$ cat config.mk
export PLATFORM = asap7
export DESIGN_NAME = jtag_scan_master_flat
export DESIGN_NICKNAME = d
export VERILOG_FILES = /design/src/rtl/jtag_scan_master_pkg.sv /design/src/rtl/jtag_scan_master_if.sv /design/src/rtl/jtag_tck_gen.sv /design/src/rtl/jtag_scan_master.sv /design/src/flat_wrapper.sv
export SDC_FILE = /design/constraint.sdc
export NUM_CORES = 1
export LEC_CHECK = 0
export BUFFER_PORTS_ARGS = -buffer_cell BUFx2_ASAP7_75t_R
export CAP_MARGIN = 40
export CORE_ASPECT_RATIO = 0.9
export CORE_MARGIN = 1.2
export CORE_UTILIZATION = 59
export CORNER = BC
export DETAILED_ROUTE_END_ITERATION = 12
export GPL_ROUTABILITY_DRIVEN = 0
export GPL_TIMING_DRIVEN = 0
export PLACE_DENSITY = 0.87
export SKIP_CTS_REPAIR_TIMING = 1
export SYNTH_ARGS = -nofsm -noshare
export SYNTH_HDL_FRONTEND = slang
export SYNTH_SLANG_ARGS = --single-unit
$ cat constraint.sdc
# times in ps, capacitances in fF
create_clock -name clk -period 340 [get_ports clk]
set_input_delay 34 -clock clk [delete_from_list [all_inputs] [get_ports clk]]
set_output_delay 34 -clock clk [all_outputs]
set_load 5 [all_outputs]
$ cat src/rtl/jtag_scan_master_pkg.sv
// -----------------------------------------------------------------------------
// jtag_master_pkg
// Shared definitions for the JTAG scan master:
//   - cmd_type_e : command encoding carried on the command interface
//   - state_e    : sequencing FSM states (also exported as a debug output)
//   - TMS pattern constants and lengths for TAP reset, IR/DR head and tail.
//     Pattern bit i is the TMS value driven during the i-th TCK of the segment.
//   - clamp_len  : limits a requested scan length to MAX_LEN bits
// -----------------------------------------------------------------------------
package jtag_master_pkg;

    typedef enum logic [1:0] {
        CMD_TAP_RESET = 2'd0,
        CMD_IR_SCAN   = 2'd1,
        CMD_DR_SCAN   = 2'd2,
        CMD_RUN_IDLE  = 2'd3
    } cmd_type_e;

    typedef enum logic [2:0] {
        ST_IDLE  = 3'd0,
        ST_SYNC  = 3'd1,
        ST_HEAD  = 3'd2,
        ST_SHIFT = 3'd3,
        ST_TAIL  = 3'd4,
        ST_DONE  = 3'd5
    } state_e;

    localparam logic [5:0] MAX_LEN = 6'd32;

    // Five TMS=1 clocks force Test-Logic-Reset from any state, the sixth
    // (TMS=0) parks the TAP in Run-Test/Idle.
    localparam logic [7:0] RESET_TMS   = 8'b0001_1111;
    localparam logic [5:0] RESET_LEN   = 6'd6;

    // Run-Test/Idle -> Select-DR -> Select-IR -> Capture-IR -> Shift-IR
    localparam logic [7:0] IR_HEAD_TMS = 8'b0000_0011;
    localparam logic [5:0] IR_HEAD_LEN = 6'd4;

    // Run-Test/Idle -> Select-DR -> Capture-DR -> Shift-DR
    localparam logic [7:0] DR_HEAD_TMS = 8'b0000_0001;
    localparam logic [5:0] DR_HEAD_LEN = 6'd3;

    // Exit1 -> Update -> Run-Test/Idle (Exit1 is entered by the last shift bit)
    localparam logic [7:0] TAIL_TMS    = 8'b0000_0001;
    localparam logic [5:0] TAIL_LEN    = 6'd2;

    function automatic logic [5:0] clamp_len(input logic [5:0] len);
        return (len > MAX_LEN) ? MAX_LEN : len;
    endfunction

endpackage

$ cat src/rtl/jtag_scan_master_if.sv
// -----------------------------------------------------------------------------
// jtag_scan_master_if
// Command / response interface of the JTAG scan master.
//
// Handshake: a command transfers on a rising clk edge where cmd_valid and
// cmd_ready are both 1. cmd_type/cmd_len/cmd_data are captured on that edge;
// the requester may change them freely afterwards. cmd_ready stays low (busy
// high) until the command completes. Completion is a one-cycle rsp_valid pulse
// with rsp_data, which is held until the next rsp_valid. There is no response
// back-pressure: the requester must be able to take rsp_data on that cycle.
//
// Signals:
//   cmd_valid  requester -> master  command offered
//   cmd_ready  master -> requester  master idle
//   cmd_type   requester -> master  TAP_RESET / IR_SCAN / DR_SCAN / RUN_IDLE
//   cmd_len    requester -> master  scan bits (1..32, >32 clamped) or TCK count
//   cmd_data   requester -> master  TDI payload, LSB first
//   rsp_valid  master -> requester  command complete pulse
//   rsp_data   master -> requester  captured TDO, right-aligned
//   busy       master -> requester  inverse of cmd_ready
// Modports: master = command issuer, slave = jtag_scan_master.
// -----------------------------------------------------------------------------
interface jtag_scan_master_if;
    import jtag_master_pkg::*;

    logic        cmd_valid;
    logic        cmd_ready;
    cmd_type_e   cmd_type;
    logic [5:0]  cmd_len;
    logic [31:0] cmd_data;
    logic        rsp_valid;
    logic [31:0] rsp_data;
    logic        busy;

    modport master (
        output cmd_valid, cmd_type, cmd_len, cmd_data,
        input  cmd_ready, rsp_valid, rsp_data, busy
    );

    modport slave (
        input  cmd_valid, cmd_type, cmd_len, cmd_data,
        output cmd_ready, rsp_valid, rsp_data, busy
    );

endinterface

$ cat src/rtl/jtag_tck_gen.sv
// -----------------------------------------------------------------------------
// jtag_tck_gen
// Generates TCK from the system clock: TCK_HALF clk cycles low, then TCK_HALF
// clk cycles high, repeating while run_i is 1. While run_i is 0 the phase
// counter is cleared and TCK is held low, so the first period after run_i
// rises always starts with a full low phase.
//
// Ports:
//   clk, rst       system clock, asynchronous active-high reset
//   run_i          enable TCK generation
//   tck_o          TCK pin value (registered)
//   rise_strobe_o  1 in the cycle whose closing clk edge drives TCK high
//   fall_strobe_o  1 in the cycle whose closing clk edge drives TCK low,
//                  i.e. the edge that starts the next low phase
// -----------------------------------------------------------------------------
module jtag_tck_gen #(
    parameter int unsigned TCK_HALF = 2
) (
    input  logic clk,
    input  logic rst,
    input  logic run_i,
    output logic tck_o,
    output logic rise_strobe_o,
    output logic fall_strobe_o
);

    localparam logic [3:0] HALF_M1 = 4'(TCK_HALF - 1);

    logic [3:0] cnt_q, cnt_d;
    logic       tck_q, tck_d;
    logic       phase_end;

    always_comb begin
        phase_end = run_i && (cnt_q == HALF_M1);
        cnt_d     = '0;
        tck_d     = 1'b0;
        if (run_i) begin
            if (phase_end) begin
                cnt_d = '0;
                tck_d = ~tck_q;
            end else begin
                cnt_d = cnt_q + 4'd1;
                tck_d = tck_q;
            end
        end
    end

    always_ff @(posedge clk or posedge rst) begin
        if (rst) begin
            cnt_q <= '0;
            tck_q <= 1'b0;
        end else begin
            cnt_q <= cnt_d;
            tck_q <= tck_d;
        end
    end

    assign tck_o         = tck_q;
    assign rise_strobe_o = phase_end && !tck_q;
    assign fall_strobe_o = phase_end && tck_q;

endmodule

$ cat src/rtl/jtag_scan_master.sv
// -----------------------------------------------------------------------------
// jtag_scan_master
// Executes one JTAG command at a time on a target TAP: TAP reset, IR scan,
// DR scan or a run of Run-Test/Idle clocks. The TAP is assumed to rest in
// Run-Test/Idle between commands; until a TAP reset has been issued since the
// last rst, scan/idle commands are prefixed with the reset sequence (SYNC).
//
// Ports:
//   clk, rst  system clock, asynchronous active-high reset
//   bus       command/response interface (slave side)
//   tck, tms, tdi  JTAG pins to target; tdo  from target
//   state_o   current FSM state (debug)
//
// Sequencing: every non-idle state walks a segment of seg_len TCKs indexed by
// idx_q. tms/tdi are decoded from (state, idx) so they change only when the
// state/index registers change: on acceptance (start of the first low phase)
// and on fall strobes (start of each following low phase). TDO is captured
// on rise strobes.
// -----------------------------------------------------------------------------
module jtag_scan_master
    import jtag_master_pkg::*;
#(
    parameter int unsigned TCK_HALF = 2
) (
    input  logic              clk,
    input  logic              rst,
    jtag_scan_master_if.slave bus,
    output logic              tck,
    output logic              tms,
    output logic              tdi,
    input  logic              tdo,
    output state_e            state_o
);

    state_e      state_q, state_d;
    logic [5:0]  idx_q, idx_d;

    cmd_type_e   type_q;
    logic [5:0]  len_q;
    logic [31:0] data_q;
    logic        synced_q;
    logic [31:0] sh_q;
    logic        rsp_valid_q;
    logic [31:0] rsp_data_q;

    logic        run;
    logic        rise_strobe;
    logic        fall_strobe;
    logic        cmd_ready;
    logic        accept;
    logic [5:0]  acc_len;
    logic [5:0]  seg_len;
    logic        last_bit;
    logic        is_scan;
    state_e      after_sync;

    jtag_tck_gen #(
        .TCK_HALF (TCK_HALF)
    ) u_tck_gen (
        .clk           (clk),
        .rst           (rst),
        .run_i         (run),
        .tck_o         (tck),
        .rise_strobe_o (rise_strobe),
        .fall_strobe_o (fall_strobe)
    );

    assign accept  = bus.cmd_valid && cmd_ready;
    assign acc_len = clamp_len(bus.cmd_len);
    assign is_scan = (type_q == CMD_IR_SCAN) || (type_q == CMD_DR_SCAN);

    // Length of the segment the current state walks through.
    always_comb begin
        case (state_q)
            ST_SYNC:  seg_len = RESET_LEN;
            ST_HEAD:  seg_len = (type_q == CMD_IR_SCAN) ? IR_HEAD_LEN : DR_HEAD_LEN;
            ST_SHIFT: seg_len = len_q;
            ST_TAIL:  seg_len = TAIL_LEN;
            default:  seg_len = 6'd1;
        endcase
    end

    assign last_bit = (idx_q == seg_len - 6'd1);

    // RUN_IDLE reuses SHIFT as a plain TMS=0 clock run with no head or tail.
    always_comb begin
        case (type_q)
            CMD_TAP_RESET: after_sync = ST_DONE;
            CMD_RUN_IDLE:  after_sync = ST_SHIFT;
            default:       after_sync = ST_HEAD;
        endcase
    end

    // ---------------------------------------------------------------- state reg
    always_ff @(posedge clk or posedge rst) begin
        if (rst) begin
            state_q <= ST_IDLE;
            idx_q   <= '0;
        end else begin
            state_q <= state_d;
            idx_q   <= idx_d;
        end
    end

    // --------------------------------------------------------------- next state
    always_comb begin
        state_d = state_q;
        idx_d   = idx_q;
        case (state_q)
            ST_IDLE: begin
                if (accept) begin
                    idx_d = '0;
                    if (bus.cmd_type == CMD_TAP_RESET) begin
                        state_d = ST_SYNC;
                    end else if (acc_len == 6'd0) begin
                        state_d = ST_DONE;      // zero length: no TCK at all
                    end else if (!synced_q) begin
                        state_d = ST_SYNC;
                    end else if (bus.cmd_type == CMD_RUN_IDLE) begin
                        state_d = ST_SHIFT;
                    end else begin
                        state_d = ST_HEAD;
                    end
                end
            end
            ST_SYNC: begin
                if (fall_strobe) begin
                    if (last_bit) begin
                        idx_d   = '0;
                        state_d = after_sync;
                    end else begin
                        idx_d = idx_q + 6'd1;
                    end
                end
            end
            ST_HEAD: begin
                if (fall_strobe) begin
                    if (last_bit) begin
                        idx_d   = '0;
                        state_d = ST_SHIFT;
                    end else begin
                        idx_d = idx_q + 6'd1;
                    end
                end
            end
            ST_SHIFT: begin
                if (fall_strobe) begin
                    if (last_bit) begin
                        idx_d   = '0;
                        state_d = is_scan ? ST_TAIL : ST_DONE;
                    end else begin
                        idx_d = idx_q + 6'd1;
                    end
                end
            end
            ST_TAIL: begin
                if (fall_strobe) begin
                    if (last_bit) begin
                        idx_d   = '0;
                        state_d = ST_DONE;
                    end else begin
                        idx_d = idx_q + 6'd1;
                    end
                end
            end
            ST_DONE: begin
                state_d = ST_IDLE;
            end
            default: begin
                state_d = ST_IDLE;
                idx_d   = '0;
            end
        endcase
    end

    // ------------------------------------------------------------------ outputs
    always_comb begin
        cmd_ready = 1'b0;
        run       = 1'b0;
        tms       = 1'b0;
        tdi       = 1'b0;
        case (state_q)
            ST_IDLE: begin
                cmd_ready = 1'b1;
            end
            ST_SYNC: begin
                run = 1'b1;
                tms = RESET_TMS[idx_q[2:0]];
            end
            ST_HEAD: begin
                run = 1'b1;
                tms = (type_q == CMD_IR_SCAN) ? IR_HEAD_TMS[idx_q[2:0]]
                                              : DR_HEAD_TMS[idx_q[2:0]];
            end
            ST_SHIFT: begin
                run = 1'b1;
                if (is_scan) begin
                    tms = last_bit;     // last bit moves Shift -> Exit1
                    tdi = data_q[idx_q[4:0]];
                end
            end
            ST_TAIL: begin
                run = 1'b1;
                tms = TAIL_TMS[idx_q[2:0]];
            end
            default: begin
                run = 1'b0;
            end
        endcase
    end

    // ----------------------------------------------------------------- datapath
    always_ff @(posedge clk or posedge rst) begin
        if (rst) begin
            type_q      <= CMD_TAP_RESET;
            len_q       <= '0;
            data_q      <= '0;
            synced_q    <= 1'b0;
            sh_q        <= '0;
            rsp_valid_q <= 1'b0;
            rsp_data_q  <= '0;
        end else begin
            rsp_valid_q <= 1'b0;

            if (accept) begin
                type_q <= bus.cmd_type;
                len_q  <= acc_len;
                data_q <= bus.cmd_data;
                sh_q   <= '0;
            end

            if ((state_q == ST_SYNC) && fall_strobe && last_bit) begin
                synced_q <= 1'b1;
            end

            // New bit enters at len-1 and older bits move down, so after
            // len_q bits the first arrival sits at bit 0 and upper bits stay 0.
            if ((state_q == ST_SHIFT) && is_scan && rise_strobe) begin
                sh_q <= (sh_q >> 1) | ({31'd0, tdo} << (len_q - 6'd1));
            end

            if (state_q == ST_DONE) begin
                rsp_valid_q <= 1'b1;
                rsp_data_q  <= sh_q;
            end
        end
    end

    assign bus.cmd_ready = cmd_ready;
    assign bus.busy      = ~cmd_ready;
    assign bus.rsp_valid = rsp_valid_q;
    assign bus.rsp_data  = rsp_data_q;
    assign state_o       = state_q;

endmodule

$ cat src/flat_wrapper.sv
// flat-port wrapper written by rule: the top's interface ports become plain ports
module jtag_scan_master_flat import jtag_master_pkg::*;
#(
    parameter int unsigned TCK_HALF = 2
)
  (clk, rst, tck, tms, tdi, tdo, state_o, bus_cmd_valid, bus_cmd_type, bus_cmd_len, bus_cmd_data, bus_cmd_ready, bus_rsp_valid, bus_rsp_data, bus_busy);
  jtag_scan_master_if bus_i ();
  input  logic clk;
  input  logic rst;
  output logic tck;
  output logic tms;
  output logic tdi;
  input  logic tdo;
  output state_e state_o;
  input wire logic [$bits(bus_i.cmd_valid)-1:0] bus_cmd_valid;
  input wire logic [$bits(bus_i.cmd_type)-1:0] bus_cmd_type;
  input wire logic [$bits(bus_i.cmd_len)-1:0] bus_cmd_len;
  input wire logic [$bits(bus_i.cmd_data)-1:0] bus_cmd_data;
  output wire logic [$bits(bus_i.cmd_ready)-1:0] bus_cmd_ready;
  output wire logic [$bits(bus_i.rsp_valid)-1:0] bus_rsp_valid;
  output wire logic [$bits(bus_i.rsp_data)-1:0] bus_rsp_data;
  output wire logic [$bits(bus_i.busy)-1:0] bus_busy;
  assign bus_i.cmd_valid = bus_cmd_valid;
  assign bus_i.cmd_type = bus_cmd_type;
  assign bus_i.cmd_len = bus_cmd_len;
  assign bus_i.cmd_data = bus_cmd_data;
  assign bus_cmd_ready = bus_i.cmd_ready;
  assign bus_rsp_valid = bus_i.rsp_valid;
  assign bus_rsp_data = bus_i.rsp_data;
  assign bus_busy = bus_i.busy;
  jtag_scan_master #(.TCK_HALF(TCK_HALF)) u_core (.clk(clk), .rst(rst), .bus(bus_i), .tck(tck), .tms(tms), .tdi(tdi), .tdo(tdo), .state_o(state_o));
endmodule
Yosys cells after proc, flatten, opt, wreduce, memory -nomap -nowiden
Memories as Yosys holds them, arrays and structs flattened.
Cells that the tools add are included.
W data, S select, Z words.
{"block": "totals", "regBits": 120, "romBits": 24, "out_inout_bits": 41, "memories": 3}
{"block": "classes", "n_addsub": 4, "magnitude_cmp": 3, "n_eq_ne": 22, "n_shift": 1, "muxes": 42, "bitwise_logic": 4, "n_reduce_logical": 18}
{"memory": "(name not given)", "words": 8, "word_bits": 1, "rd": 1, "rd_clocked_by_memory_dff": 0, "write_ports": 0, "line": "jtag_scan_master.sv:188", "text": "tms = RESET_TMS[idx_q[2:0]];"}
{"memory": "(name not given)", "words": 8, "word_bits": 1, "rd": 1, "rd_clocked_by_memory_dff": 0, "write_ports": 0, "line": "jtag_scan_master.sv:192", "text": "tms = (type_q == CMD_IR_SCAN) ? IR_HEAD_TMS[idx_q[2:0]]"}
{"memory": "(name not given)", "words": 8, "word_bits": 1, "rd": 1, "rd_clocked_by_memory_dff": 0, "write_ports": 0, "line": "jtag_scan_master.sv:193", "text": ": DR_HEAD_TMS[idx_q[2:0]];"}
{"operator": "$mux W32", "n": 2}
{"operator": "$mux W3", "n": 13}
{"operator": "$or A31 B32 Y32", "n": 1}
{"operator": "$shl A1 B6 Y32", "n": 1}
{"operator": "$mux W6", "n": 4}
{"operator": "$pmux W6 S4", "n": 1}
{"operator": "$ne A2 B1 Y1 const B", "n": 11}
{"operator": "$pmux W6 S3", "n": 1}
{"operator": "$mux W1", "n": 15}
{"operator": "$pmux W3 S5", "n": 1}
{"operator": "$sub A6 B1 Y6 const B", "n": 2}
{"operator": "$reduce_and A9 Y1", "n": 1}
{"operator": "$logic_and A1 B1 Y1", "n": 8}
{"operator": "$mux W4", "n": 2}
{"operator": "$add A6 B1 Y6 const B", "n": 1}
{"operator": "$eq A2 B2 Y1 const B", "n": 3}
{"operator": "$eq A3 B2 Y1 const B", "n": 2}
{"operator": "$eq A3 B3 Y1 const B", "n": 2}
{"operator": "$eq A6 B6 Y1", "n": 1}
{"operator": "$gt A6 B6 Y1 const B", "n": 1}
{"operator": "$logic_not A6 Y1", "n": 1}
{"operator": "$lt A5 B6 Y1 const B", "n": 1}
{"operator": "$pmux W3 S2", "n": 1}
{"operator": "$bmux W1 S5", "n": 1}
{"operator": "other kinds (14)", "n": 17}

Logic depth before layout (Yosys ltp)
{"block": "logic_depth", "word_depth": 8, "mapped_depth": 9, "mapped_depth_nobuf": 8}

Hierarchy
Synthesis repeated with hierarchy kept, for this count alone.
{"block": "hier_totals", "hier_cells": 703, "area_unflattened_um2": 97.686}
{"module": "jtag_scan_master", "instances": 1, "cells_per_inst": 675, "area_each_um2": 93.647}
{"module": "jtag_tck_gen", "instances": 1, "cells_per_inst": 28, "area_each_um2": 4.039}

Worst setup path after synthesis
OpenSTA, ideal clock, no wires.
{"block": "synth_path", "path_type": "register to output", "from": "reg u_core.state_q[1], in the netlist u_core.state_o[1]", "to": "out tms", "arrival_ps": 233.4, "t_required_ps": 306.0, "path_slack_ps": 72.6, "path_stages_with_launch": 9, "n_path_buf": 0, "cell_sequence": "DFFASRHQNx1 -> INVx2 -> AND5x1 -> OA222x2 -> XNOR2x2 -> NAND2x1 -> AO211x2 -> NOR2x1 -> AO221x1"}
{"block": "synth_via", "elab_chain_cells": 6}
{"element": "start: declaration", "line": "jtag_scan_master.sv:35", "text": "state_e state_q, state_d;"}
{"element": "start signal: assignment", "line": "jtag_scan_master.sv:100", "text": "state_q <= state_d;"}
{"element": "$eq A3 B3 Y1 (tied with other cells)", "line": "jtag_scan_master.sv:74, jtag_scan_master.sv:182"}
{"element": "$pmux W6 S4", "line": "jtag_scan_master.sv:74", "text": "case (state_q)"}
{"element": "$sub A6 B1 Y6", "line": "jtag_scan_master.sv:83", "text": "assign last_bit = (idx_q == seg_len - 6'd1);"}
{"element": "$eq A6 B6 Y1", "line": "jtag_scan_master.sv:83"}
{"element": "$mux W1", "line": "jtag_scan_master.sv:197", "text": "if (is_scan) begin"}
{"element": "$pmux W1 S4 *", "line": "jtag_scan_master.sv:182", "text": "case (state_q)"}
{"element": "end: declaration", "line": "flat_wrapper.sv:11", "text": "output logic tms;"}
Every way passes the cells marked *; elsewhere a longest branch is shown, timed or not.

Worst setup path after layout
{"block": "layout_path", "from": "reg u_core.state_q[0], in the netlist u_core.state_o[0]", "to": "out tms"}
The elaborated chain is that of the path after synthesis.

==> impl_metrics.tcl <==
set metrics [dict create \
    synthAdderAreaFrac_pct 0 \
    io_buffers 84 \
    synthSimpleGateAreaFrac_pct 21.1 \
    syn2layout_area_growth_pct 27.4 \
    period_needed_ps 341 \
    r2r_slack_ps 63 \
    reg2reg_depth 11 \
    die_w_microns 15.8 \
    rsz0062_at_grt "yes" \
    stdcell_count 1051 \
    status "finished, violations left" \
    yosysSeqAreaShare_pct 48.0 \
    regArea_sq_um 45.5 \
    htreeDepth 4 \
    overflow 0 \
    setup_slack_ps -0.804 \
    grt_pass1_wl_mm 3.21 \
    synth_area_sq_um 94.8 \
    placed_cells 938 \
    crit_buf_inv 3 \
    clockBufferDepth 2 \
    cpLargestDelayFamily "compound AO/OA/AOI/OAI gates" \
    worstMarginPinSlew_ps 125 \
    num_vias 7626 \
    grt_max_degree 43 \
    hold_path.class "in2reg" \
    routed_wl_mm 2.18 \
    crit_cells 11 \
    fill_cells 641 \
    clock-root-buffer "BUFx4" \
    ant_nets 0 \
    setup_viol 1 \
    critPathCaptureType "output port" \
    slew_headroom_pct 61.0 \
    fp.coreArea_sq_um 154 \
    cts_buffers 17 \
    yosys-top-cells-area "DFFASRHQNx1 48%, OA21x2 10%, NAND2x1 7.8%, OR3x1 4.1%, OAI21x1 3.6%" \
    grtUsageTotal_pct 10.9 \
    power.total_uw 2990 \
    leakage_uw 0.0639 \
    power_per_cell_area_nw_per_um2 24800 \
    hold-path-cell-count 3 \
    io_pins 85 \
    drive_gt1_share_pct 41.9 \
    worst_path_largest_cell_delay_ps 48 \
    max_cap_violations 0 \
    clock_sinks 120 \
    arrival_ps 307 \
    fin_crit_sh_pct 100 \
    yosys_warnings 1 \
    critical_path.cell_chain "BUFx6f, NOR2x2, BUFx3, NAND2x1, OA222x2, XNOR2x2, NAND2x1, AO211x2, NOR2x1, AO221x1, BUFx3" \
    required_ps 306 \
    yosysTopAreaCellShare_pct 48.0 \
    dr.pass1.iters 4 \
    synth_comb_area_leader "compound AO/OA/AOI/OAI gates" \
    drt_iter0_markers 269 \
    max_freq_mhz 2930 \
    rows 43 \
    violations "negative setup slack" \
    postSynthCellCount 647 \
    initial_utilization_pct 61.4 \
    synth_top_cell_by_area "DFFASRHQNx1" \
    avgViaCountPerCell 7.26 \
    hold_viol 0 \
    setup_tns_ps -0.804 \
    cp_max_fo 10 \
    multi_input_area_sq_um 43.7 \
    cts_tree "done" \
    syn_area_per_cell_sq_um 0.146 \
    synth.distinct_cells 41 \
    wl_per_cell_microns 2.07 \
    place_hpwl_mm 1.47 \
    die_y_microns 14.4 \
    timing.final.max_slew_violations 0 \
    cp-start-kind "flop" \
    slowest_stage "DFFASRHQNx1" \
    n_antenna_cell 0 \
    clk_pin_slew_ps 11 \
    grt_pass1_vias 6509 \
    dieArea_sq_um 227 \
    synth-compound-area-share_pct 22.7 \
    nets 996 \
    critical_path_class "reg2out" \
    synthXorXnorAreaFrac_pct 2.23 \
    synth_seq_cells 120 \
    ir_worst_vdd_uv 9700 \
    fin_skew_ps 4.76 \
    fin_util_pct 78.3 \
    drcViolationCount 0 \
    clk_latency_ps 63 \
]
-- kinds of logic after synthesis --
logic type,count (synthesis)
and+or+nand+nor,218
buffers and inverters,97
other,1
xor gates and xnor gates,13
AOI/OAI and AO/OA,198
DFF,120
-- sequential cells by signal, indices dropped and copies added, names as in the netlist --
name	cells
u_core.bus.rsp_valid	1
u_core.len_q	6
u_core.data_q	32
u_core.idx_q	6
u_core.u_tck_gen.tck_o	1
u_core.sh_q	32
u_core.synced_q	1
u_core.state_o	3
u_core.bus.rsp_data	32
u_core.u_tck_gen.cnt_q	4
u_core.type_q	2
-- cells in the mapped netlist, drive strengths merged --
library cell and count:
AO22 1, AOI21 2, AO31 1, AND2 26, OR4 12, AO21 36, TIEHI 1, OR5 2
NAND2 84, AO32 2, OA22 1, XNOR2 9, NOR2 11, OA222 1, AND4 4, AND3 21
AOI221 1, AOI211 1, AND5 3, AO211 1, DFFASRHQN 120, OR3 45, INV 60, OR2 7
OAI21 29, BUF 37, OA211 12, AO221 13, NAND3 2, XOR2 4, NOR3 1, OA21 97
-- metal layers --
metal | global-route usage [%] | wire length (microns) | vias up
M4 | 3.84 | 322 | 79
M5 | 3.17 | 70 | 2
M7 | 0 | 0 | -
M6 | 0 | 0 | 0
M1 | - | - | 2707
M3 | 20.5 | 1090 | 750
M2 | 26.2 | 696 | 4088
-- per-stage QoR --
stage	instance area, sq um	hold WS [ps]	setup WS [ps]
after floorplan	100	36.9	72.6
final	121	6.23	-0.804
after detailed placement	109	47.1	49.5
after global routing	121	3.60	-7.17
after global placement	109	47.1	25.7
after CTS	115	-15.3	-16.4
-- report_power, final --
part           leakage [uW]  internal, uW  switching, uW
clock               0.00482           385            237
sequential           0.0135           736            125
combinational        0.0456           698            806
total                0.0639          1820           1170
-- area by class of cell --
class / instances / share of cell area [%]
plain buffers: 37 / 2.43
inverters: 60 / 2.27
clock buffers: 24 / 3.78
well taps: 86 / 2.08
repair buffers: 167 / 10.6
flip-flops and latches: 120 / 37.7
tie cells: 120 / 4.35
multi-input cells: 429 / 36.2
clock inverters: 8 / 0.592
-- worst paths after layout --
path	to	start
max	tms	u_core.state_o[0]
min	u_core.sh_q[31]	tdo
max reg2reg	u_core.idx_q[3]	u_core.state_o[0]
min reg2reg	u_core.bus.rsp_data[7]	u_core.sh_q[7]
max in group asynchronous	u_core.data_q[26]	rst
min in group asynchronous	u_core.bus.rsp_data[16]	rst
-- tightest hold or removal path, stage by stage --
cell and delay, ps:
BUFx2 15, AND5x1 18, AO21x1 12
-- cells in the final DEF, fill, tap and decap left out, drive strengths merged, types with 4 or more instances in the layout --
master,n
BUF,228
DFFASRHQN,120
TIEHI,120
OA21,97
NAND2,84
INV,68
OR3,45
AO21,36
OAI21,29
AND2,26
AND3,21
AO221,13
OR4,12
OA211,12
NOR2,11
XNOR2,9
OR2,7
AND4,4
XOR2,4
Note: power is estimated with default switching activity, not from simulation.
